==> config.mk <==
export PLATFORM = asap7
export DESIGN_NAME = control_unit
export DESIGN_NICKNAME = d
export VERILOG_FILES = /design/src/rtl/control_unit.sv
export SDC_FILE = /design/constraint.sdc
export NUM_CORES = 1
export LEC_CHECK = 0
export BUFFER_PORTS_ARGS = -buffer_cell BUFx2_ASAP7_75t_R
export CAP_MARGIN = 40
export CORE_AREA = 1 1 11.7 9.8
export CORNER = BC
export CTS_CLUSTER_SIZE = 8
export DETAILED_ROUTE_END_ITERATION = 12
export DIE_AREA = 0 0 12.7 10.8
export HOLD_SLACK_MARGIN = 15.0
export MAX_ROUTING_LAYER = M5
export PLACE_DENSITY = 0.88
export SLEW_MARGIN = 20
export SYNTH_ARGS = -nofsm -noshare
export SYNTH_HDL_FRONTEND = slang
export SYNTH_SLANG_ARGS = --single-unit
==> constraint.sdc <==
# times in ps, capacitances in fF
create_clock -name clk -period 670 [get_ports clk]
set_input_delay 167.5 -clock clk [delete_from_list [all_inputs] [get_ports clk]]
set_output_delay 167.5 -clock clk [all_outputs]
set_load 1 [all_outputs]
==> src/rtl/control_unit.sv <==
// -----------------------------------------------------------------------------
// control_unit
//
// Hardwired Moore sequencer for the Mini SRC datapath. It runs the fetch
// steps, decodes the opcode in ir[31:27], runs the execute steps for that
// instruction and drives every datapath control strobe. It also tracks
// run/halt status and counts retired instructions.
//
// Ports
//   clk            rising-edge clock
//   clr            synchronous active-high reset; forces every strobe to 0
//   ir[31:0]       instruction register contents (opcode = ir[31:27])
//   con            CON_FF result, used by the branch in T7
//   stop           halt request, sampled only when an instruction completes
//   Gra..BAout     register select / encode strobes
//   MARin..CONin   register load enables
//   PCout..Cout    bus drivers (at most one per cycle)
//   pc_increment   PC += 1
//   read           MDR mux selects memory data
//   memoryRead/Write  RAM strobes
//   alu_control    ALU opcode (0 outside ALU steps)
//   run            1 while executing, 0 in HALT
//   instr_count    retired instruction count, wraps at 2^32
//
// Parameter
//   MEM_LATENCY    cycles memoryRead is held before data is valid (1..4)
// -----------------------------------------------------------------------------
module control_unit #(
  parameter int MEM_LATENCY = 1
) (
  input  logic        clk,
  input  logic        clr,
  input  logic [31:0] ir,
  input  logic        con,
  input  logic        stop,
  output logic        Gra, Grb, Grc, Rin, Rout, BAout,
  output logic        MARin, MDRin, IRin, RYin, PCin, HIin, LOin,
  output logic        Zhighin, Zlowin, InPortin, CONin,
  output logic        PCout, MDRout, HIout, LOout, Zhighout, Zlowout,
  output logic        InPortout, Cout,
  output logic        pc_increment,
  output logic        read,
  output logic        memoryRead, memoryWrite,
  output logic [4:0]  alu_control,
  output logic        run,
  output logic [31:0] instr_count
);

  typedef enum logic [3:0] {
    S_T0, S_T1, S_T2, S_T3, S_T4, S_T5, S_T6, S_T7, S_T8, S_T9, S_HALT
  } state_t;

  // Instruction classes: opcodes that share one execute sequence.
  typedef enum logic [3:0] {
    C_RTYPE, C_IMM, C_LDI, C_LD, C_ST, C_MULDIV, C_NEGNOT,
    C_BR, C_JR, C_IN, C_MF, C_NOP, C_HALT
  } iclass_t;

  localparam logic [4:0] ALU_ADD = 5'b00011;
  localparam logic [4:0] ALU_AND = 5'b00101;
  localparam logic [4:0] ALU_OR  = 5'b00110;

  // Down-counter reload: the wait state exits when the counter reads 0,
  // so loading k-1 yields exactly k cycles of memoryRead.
  localparam logic [2:0] LAT_M1 = 3'(MEM_LATENCY - 1);

  function automatic iclass_t classify(input logic [4:0] op);
    case (op)
      5'd0:                                   return C_LD;
      5'd1:                                   return C_LDI;
      5'd2:                                   return C_ST;
      5'd3, 5'd4, 5'd5, 5'd6, 5'd7,
      5'd8, 5'd9, 5'd10, 5'd11:               return C_RTYPE;
      5'd12, 5'd13, 5'd14:                    return C_IMM;
      5'd15, 5'd16:                           return C_MULDIV;
      5'd17, 5'd18:                           return C_NEGNOT;
      5'd19:                                  return C_BR;
      5'd20:                                  return C_JR;
      5'd22:                                  return C_IN;
      5'd24, 5'd25:                           return C_MF;
      5'd26:                                  return C_NOP;
      default:                                return C_HALT;
    endcase
  endfunction

  state_t      state_q, state_d;
  logic [2:0]  wait_q, wait_d;
  logic [31:0] instr_count_q, instr_count_d;

  logic [4:0]  opcode;
  iclass_t     iclass;
  logic [4:0]  imm_alu;
  logic        last_step;
  logic        unused_ir_bits;

  assign opcode         = ir[31:27];
  assign iclass         = classify(opcode);
  assign imm_alu        = (opcode == 5'd12) ? ALU_ADD :
                          (opcode == 5'd13) ? ALU_AND : ALU_OR;
  assign unused_ir_bits = ^ir[26:0];

  // Final step of each class; leaving it retires the instruction.
  always_comb begin
    last_step = 1'b0;
    case (iclass)
      C_NOP:                    last_step = (state_q == S_T3);
      C_JR, C_IN, C_MF:         last_step = (state_q == S_T4);
      C_NEGNOT:                 last_step = (state_q == S_T5);
      C_RTYPE, C_IMM, C_LDI:    last_step = (state_q == S_T6);
      C_MULDIV, C_BR:           last_step = (state_q == S_T7);
      C_ST:                     last_step = (state_q == S_T8);
      C_LD:                     last_step = (state_q == S_T9);
      default:                  last_step = 1'b0;
    endcase
  end

  // Next state, memory wait counter and retire counter.
  always_comb begin
    state_d       = state_q;
    wait_d        = wait_q;
    instr_count_d = instr_count_q;
    case (state_q)
      S_T0: begin
        state_d = S_T1;
        wait_d  = LAT_M1;
      end
      S_T1: begin
        if (wait_q == 3'd0) state_d = S_T2;
        else                wait_d  = wait_q - 3'd1;
      end
      S_T2: state_d = S_T3;
      // The opcode is taken from ir as the fetch completes.
      S_T3: state_d = (iclass == C_HALT) ? S_HALT : S_T4;
      S_T4: state_d = S_T5;
      S_T5: state_d = S_T6;
      S_T6: begin
        state_d = S_T7;
        wait_d  = LAT_M1;
      end
      S_T7: begin
        if (iclass != C_LD || wait_q == 3'd0) state_d = S_T8;
        else                                  wait_d  = wait_q - 3'd1;
      end
      S_T8:    state_d = S_T9;
      S_T9:    state_d = S_T0;
      S_HALT:  state_d = S_HALT;
      default: state_d = S_HALT;
    endcase
    if (last_step) begin
      instr_count_d = instr_count_q + 32'd1;
      state_d       = stop ? S_HALT : S_T0;
    end
  end

  // NOTE: sequential state uses non-blocking assignments so every flop
  // samples the pre-edge value of its _d input, independent of block order.
  always_ff @(posedge clk) begin
    if (clr) begin
      state_q       <= S_T0;
      wait_q        <= 3'd0;
      instr_count_q <= 32'd0;
    end else begin
      state_q       <= state_d;
      wait_q        <= wait_d;
      instr_count_q <= instr_count_d;
    end
  end

  // Strobe decode from state (plus opcode / con during execute).
  // NOTE: every output gets a default before the case so no path leaves
  // one unassigned, which would infer a latch.
  always_comb begin
    {Gra, Grb, Grc, Rin, Rout, BAout}                          = '0;
    {MARin, MDRin, IRin, RYin, PCin, HIin, LOin}               = '0;
    {Zhighin, Zlowin, InPortin, CONin}                         = '0;
    {PCout, MDRout, HIout, LOout, Zhighout, Zlowout}           = '0;
    {InPortout, Cout, pc_increment, read}                      = '0;
    {memoryRead, memoryWrite}                                  = '0;
    alu_control = 5'd0;
    if (!clr) begin
      case (state_q)
        S_T0: begin PCout = 1'b1; MARin = 1'b1; pc_increment = 1'b1; end
        S_T1: memoryRead = 1'b1;
        S_T2: begin read = 1'b1; MDRin = 1'b1; end
        S_T3: begin MDRout = 1'b1; IRin = 1'b1; end
        S_T4: begin
          case (iclass)
            C_RTYPE, C_IMM: begin Grb = 1'b1; Rout = 1'b1; RYin = 1'b1; end
            C_LDI, C_LD, C_ST: begin
              Grb = 1'b1; Rout = 1'b1; BAout = 1'b1; RYin = 1'b1;
            end
            C_MULDIV: begin Gra = 1'b1; Rout = 1'b1; RYin = 1'b1; end
            C_NEGNOT: begin
              Grb = 1'b1; Rout = 1'b1; alu_control = opcode; Zlowin = 1'b1;
            end
            C_BR: begin Gra = 1'b1; Rout = 1'b1; CONin = 1'b1; end
            C_JR: begin Gra = 1'b1; Rout = 1'b1; PCin = 1'b1; end
            C_IN: begin InPortout = 1'b1; Gra = 1'b1; Rin = 1'b1; end
            C_MF: begin
              HIout = (opcode == 5'd24);
              LOout = (opcode != 5'd24);
              Gra   = 1'b1;
              Rin   = 1'b1;
            end
            default: ;
          endcase
        end
        S_T5: begin
          case (iclass)
            C_RTYPE: begin
              Grc = 1'b1; Rout = 1'b1; alu_control = opcode; Zlowin = 1'b1;
            end
            C_IMM: begin Cout = 1'b1; alu_control = imm_alu; Zlowin = 1'b1; end
            C_LDI, C_LD, C_ST: begin
              Cout = 1'b1; alu_control = ALU_ADD; Zlowin = 1'b1;
            end
            C_MULDIV: begin
              Grb = 1'b1; Rout = 1'b1; alu_control = opcode;
              Zlowin = 1'b1; Zhighin = 1'b1;
            end
            C_NEGNOT: begin Zlowout = 1'b1; Gra = 1'b1; Rin = 1'b1; end
            C_BR:     begin PCout = 1'b1; RYin = 1'b1; end
            default: ;
          endcase
        end
        S_T6: begin
          case (iclass)
            C_RTYPE, C_IMM, C_LDI: begin Zlowout = 1'b1; Gra = 1'b1; Rin = 1'b1; end
            C_LD, C_ST: begin Zlowout = 1'b1; MARin = 1'b1; end
            C_MULDIV:   begin Zlowout = 1'b1; LOin = 1'b1; end
            C_BR: begin Cout = 1'b1; alu_control = ALU_ADD; Zlowin = 1'b1; end
            default: ;
          endcase
        end
        S_T7: begin
          case (iclass)
            C_LD:     memoryRead = 1'b1;
            // Register data goes to MDR from the bus, so read stays 0.
            C_ST:     begin Gra = 1'b1; Rout = 1'b1; MDRin = 1'b1; end
            C_MULDIV: begin Zhighout = 1'b1; HIin = 1'b1; end
            C_BR:     begin Zlowout = con; PCin = con; end
            default: ;
          endcase
        end
        S_T8: begin
          case (iclass)
            C_LD:    begin read = 1'b1; MDRin = 1'b1; end
            C_ST:    memoryWrite = 1'b1;
            default: ;
          endcase
        end
        S_T9: begin
          if (iclass == C_LD) begin MDRout = 1'b1; Gra = 1'b1; Rin = 1'b1; end
        end
        default: ;
      endcase
    end
  end

  assign run         = (state_q != S_HALT);
  assign instr_count = instr_count_q;

endmodule

==> impl_metrics.py, run 1 <==
metrics = {
    "run_status": {
        "outcome": "finished, final reports clean",
    },
    "global_route": {
        "overflow": 0,
        "grt_pass1_wl_mm": 1.57,
        "grt_max_degree": 26,
        "track_usage_pct": 11.0,
        "first_global_vias": 3475,
    },
    "synthesis": {
        "synth-main-ff-cell": "DFFHQNx1",
        "synth_top_area_share_pct": 25.8,
        "ys_ff_latch": 39,
        "syn_nets": 425,
        "synthTopCellsByArea": "DFFHQNx1 (26%), AND3x1 (6.1%), OR3x1 (5.2%)",
        "seq_area_frac_synth_pct": 25.8,
        "avgSynthCellArea_um2": 0.113,
        "synth.most_common_cell": "INVx1",
        "synthArstFlopShare_pct": 0,
        "synth_top_area_cell": "DFFHQNx1",
        "synth_commonest_cells": "INVx1 (46), DFFHQNx1 (39), AND3x1 (31)",
        "synth_cells": 389,
        "netlist_area_um2": 44.1,
        "yosysWarnings": 1,
        "yosys.cell_types.count": 36,
    },
    "sta": {
        "tns_ps": 0,
        "rsz0062_at_grt": "false",
        "timing.final.crit_share_pct": 81.3,
        "max-slew-margin-rel_pct": 60.0,
        "tightest_slew_ps": 128,
        "fmax_ghz": 1.84,
        "fin_crit_ps": 545,
        "clock_skew_ps": 2.66,
        "setup_viol": 0,
        "hold_viol": 0,
        "maxSlewViolCount": 0,
    },
    "worst_hold_path": {
        "min_path_cells": 1,
        "hold_class": "reg -> reg",
    },
    "worst_setup_path": {
        "crit_family": "simple AND/OR/NAND/NOR gates",
        "critical-path-max-stage-delay_ps": 50,
        "cp_num_buf_inv": 2,
        "crit_path_top_delay_cell": "OR5x1",
        "endpoint_kind": "output port",
        "crit_top_cell": "BUFx2",
        "cp-start-kind": "input port",
        "arrival_ps": 377,
        "r2r_cells": 7,
        "crit_fanout": 19,
        "worstPathCellList": "BUFx2, OR5x1, OR4x1, AND4x1, OA211x2, NOR2x1, BUFx2",
        "cp.required_ps": 502,
        "crit_cells": 7,
        "critical_path_class": "in -> out",
    },
    "pwr": {
        "p_leak_nw": 32.8,
        "power.share.clock_pct": 24.6,
        "p_sw_mw": 0.0797,
        "combPwrFrac_pct": 32.0,
        "pwr-share-seq_pct": 43.4,
        "power.density_nw_per_um2": 4930,
        "p_int_mw": 0.167,
        "vdd_ir_drop_max_uv": 1940,
        "p_sw_share_pct": 32.3,
        "total_power_mw": 0.247,
    },
    "cells_and_area": {
        "num_antenna_cells": 0,
        "areaGrowthSynthToFinish_pct": 13.6,
        "drive_above_1_share_pct": 38.3,
        "fin_nets": 482,
    },
    "detailed_routing": {
        "detail-route-antenna-nets": 0,
        "drt_first_iter_violations": 130,
        "drt_wl_total_um": 961,
        "vias": 3785,
        "drc": 0,
        "post_drt_wl_per_cell_um": 1.88,
        "vias_per_cell": 7.41,
        "dr.pass1.iters": 4,
    },
    "clock_tree": {
        "cts_root_buf": "BUFx4",
        "tritoncts": "built",
        "post-cts-setup-buffer-count": 0,
        "clockBufferDepth": 2,
        "insertion_delay_ps": 42,
        "clock_sinks": 39,
        "htreeDepth": 2,
        "cts_resized": 0,
        "numCtsBuffers": 5,
        "clk_pin_slew_ps": 17,
        "cts_hold_buffers": 0,
    },
    "floorplan": {
        "design.core.area_um2": 91.9,
        "start_util_pct": 48.0,
        "die_y_um": 10.8,
        "rows": 32,
        "die-area_um2": 137,
        "ios": 103,
        "fp.dieW_um": 12.7,
    },
    "flow_run": {
        "drv_cap": 0,
    },
    "placed_design": {
        "hpwl_um": 734,
        "io_buffers": 74,
        "gp_congestion": 0.643,
    },
}
[final cells by class]
class,count,area (µm²)
Tap cell,64,1.87
Timing Repair Buffer,75,5.48
Sequential cell,39,11.4
Clock buffer,8,0.889
Tie cell,1,0.0437
Inverter,48,2.13
Multi-Input combinational cell,276,28.3
Fill cell,481,41.8
[worst register-to-register path: cells and delay by family (launching register included)]
kind,cells,stage delay (ps)
simple gates,5,159
flops,1,70
compound gates,1,64
buf+inv,1,44
[layer usage]
layer	global-route usage [%]	up-vias	wire length (µm)
M5	2.96	0	54
M1	-	1485	-
M2	20.0	1970	369
M4	2.19	61	91
M7	-	-	0
M3	16.1	269	446
M6	-	0	0
[cells in the final DEF (no fill, tap or decap), types with 16 or more instances in the layout]
cell	count
BUFx2	76
INVx1	46
DFFHQNx1	39
AND3x1	31
OR3x1	26
NOR2x1	23
AO21x1	21
AND2x2	19
NAND2x1	17
OAI21x1	16
OA21x2	16
[metrics by stage]
step	hold WS (ps)	instance area, µm²	util [%]	worst slack, ps	cells
2_1_floorplan	37.0	44.1	-	178	389
3_3_place_gp	38.6	49.2	53.5	130	503
3_5_place_dp	39.0	49.2	53.5	129	503
4_1_cts	39.2	50.1	54.5	129	511
5_1_grt	41.1	50.1	54.5	123	511
6_report	38.8	50.1	54.5	125	511
[power by group through the flow]
stage	combinational [mW]	sequential (mW)	clock [mW]
CTS	0.0784	0.107	0.0608
global route	0.0818	0.108	0.0634
floorplan	0.0746	0.104	0
global placement	0.0772	0.110	0
finish	0.0789	0.107	0.0607
detailed placement	0.0782	0.110	0
[registers in the layout, summed over array words and instances (netlist names)]
register and count:
instr_count 32, wait_q 3, state_q 4
[final timing paths]
check | startpoint | end | slack, ps
hold / removal | instr_count[30] | instr_count[30] | 39
setup reg to reg | state_q[2] | instr_count[29] | 327
setup / recovery | ir[31] | Gra | 125
hold reg to reg | instr_count[30] | instr_count[30] | 39
[kinds of logic after synthesis]
| kind of cell | after synthesis | synth area share, % |
|---|---|---|
| simple gates | 174 | 36.7 |
| compound gates | 95 | 25.0 |
| xor+xnor | 7 | 2.55 |
| buf+inv | 73 | 9.95 |
| flops | 39 | 25.8 |
| other cells | 1 | 0.0992 |
Note: power is estimated with default switching activity, not from simulation.
==> run 2: changes to the inputs <==
- clock period: 670 -> 510 ps (I/O delays scaled with it)
==> run 2 against run 1 <==
Clock skew is essentially flat; core utilization is essentially flat; largest power group unchanged; flip-flop and latch count is the same; non-clock buffer count is the same.
==> impl_metrics.py, run 2 (synthesized netlist as in run 1, its figures left out) <==
metrics = {
    "clock_tree": {
        "clockBufferDepth": 2,
        "htreeDepth": 2,
        "insertion_delay_ps": 42,
        "clock_sinks": 39,
        "cts_hold_buffers": 0,
        "clk_pin_slew_ps": 17,
        "tritoncts": "built",
        "numCtsBuffers": 5,
        "cts_resized": 0,
        "post-cts-setup-buffer-count": 0,
        "cts_root_buf": "BUFx4",
    },
    "sta": {
        "hold_viol": 0,
        "clock_skew_ps": 2.66,
        "fin_hold_ws_ps": 38.9,
        "maxSlewViolCount": 0,
        "timing.final.crit_share_pct": 90.9,
        "setup_viol": 0,
        "rsz0062_at_grt": "false",
        "tightest_slew_ps": 113,
        "fin_crit_ps": 464,
        "max-slew-margin-rel_pct": 64.8,
        "tns_ps": 0,
        "fmax_ghz": 2.16,
    },
    "floorplan": {
        "start_util_pct": 48.0,
        "rows": 32,
        "design.core.area_um2": 91.9,
        "die-area_um2": 137,
        "die_y_um": 10.8,
        "fp.dieW_um": 12.7,
        "ios": 103,
    },
    "global_route": {
        "top_usage_layer": "M2",
        "grt_max_degree": 30,
        "overflow": 0,
        "grtUsagem2_pct": 19.5,
        "grt_pass1_wl_mm": 1.54,
        "track_usage_pct": 10.8,
        "m3_usage_pct": 16.1,
        "grt_use_m4_pct": 2.01,
        "first_global_vias": 3501,
    },
    "worst_setup_path": {
        "crit_fanout": 19,
        "endpoint_kind": "output port",
        "rr_startpoint": "state_q[2]",
        "cp-start-kind": "input port",
        "r2r_end": "instr_count[29]",
        "arrival_ps": 336,
        "r2r_cells": 7,
        "rrSetupSlack_ps": 171,
        "cp.required_ps": 383,
        "critical_path_class": "in -> out",
    },
    "cells_and_area": {
        "areaGrowthSynthToFinish_pct": 13.5,
        "num_antenna_cells": 0,
        "largest_register_ffs": 32,
        "fin_nets": 482,
        "multiInputGateArea_um2": 28.3,
        "nFillCells": 506,
        "drive_above_1_share_pct": 38.1,
        "final_core_utilization_pct": 54.5,
        "seq_area_um2": 11.4,
        "mostFrequentLayoutCell": "BUFx2",
        "mostFrequentLayoutCells": "BUFx2 (74), INVx1 (46), DFFHQNx1 (39)",
    },
    "worst_hold_path": {
        "min_path_cells": 1,
        "hp-start": "instr_count[30]",
        "worstHoldEndpoint": "instr_count[30]",
        "hold_class": "reg -> reg",
    },
    "detailed_routing": {
        "vias": 3824,
        "detail-route-antenna-nets": 0,
        "vias_per_cell": 7.50,
        "post_drt_wl_per_cell_um": 1.84,
        "drt_wl_total_um": 940,
        "drt_first_iter_violations": 151,
        "drc": 0,
        "dr.pass1.iters": 3,
    },
    "flow_run": {
        "drv_cap": 0,
    },
    "placed_design": {
        "hpwl_um": 737,
        "io_buffers": 74,
        "gp_congestion": 0.653,
    },
    "run_status": {
        "outcome": "finished, final reports clean",
    },
    "pwr": {
        "p_leak_nw": 32.8,
        "power.density_nw_per_um2": 6450,
        "vdd_ir_drop_max_uv": 2500,
    },
}
[run 2: cell count changes in the layout (fill, tap and decap cells not counted)]
cell / change
BUFx2: -2
BUFx4f: +1
[run 2: routing by layer]
layer,part of all wire [%],vias to the layer above,wire length [µm]
M1,-,1484,-
M2,36,2000,342
M3,48,274,450
M4,10,66,98
M5,5.2,0,49
M6,0,0,0
M7,0,-,0
[run 2: how the worst max path moves through the flow]
stage | start | to | cells past startpoint
6_report | ir[31] | Gra | 7
5_1_grt | ir[31] | Gra | 7
4_1_cts | ir[31] | Gra | 7
3_5_place_dp | ir[31] | Gra | 7
3_3_place_gp | ir[31] | Gra | 7
2_1_floorplan | ir[31] | Gra | 7
[run 2: worst max-delay path: stages]
cell     delay [ps]
BUFx2            27
OR5x1            50
OR4x1            36
AND4x1           30
OA211x2          37
NOR2x1            8
BUFx2            16
[run 2: cell type report]
type | count | share of cell area, %
multi-input cells | 276 | 56.5
flip-flops and latches | 39 | 22.7
repair buffers | 75 | 11.0
inverters | 48 | 4.25
well taps | 64 | 3.73
clock buffers | 7 | 1.72
tie cells | 1 | 0.0874
[run 2: stage by stage]
| step | instances | setup slack, ps | total power [mW] | area (µm²) |
|---|---|---|---|---|
| finish | 510 | 46.5 | 0.323 | 50.1 |
| global route | 510 | 42.8 | 0.332 | 50.1 |
| CTS | 510 | 49.5 | 0.323 | 50.1 |
| detailed placement | 503 | 49.7 | 0.247 | 49.2 |
| global placement | 503 | 50.7 | 0.246 | 49.2 |
| floorplan | 389 | 98.3 | 0.235 | 44.1 |
[run 2: power by group]
group	internal (mW)	switching (mW)	total, mW
combinational	0.0509	0.0520	0.103
clock	0.0414	0.0375	0.0789
sequential	0.127	0.0138	0.141
total	0.219	0.103	0.323
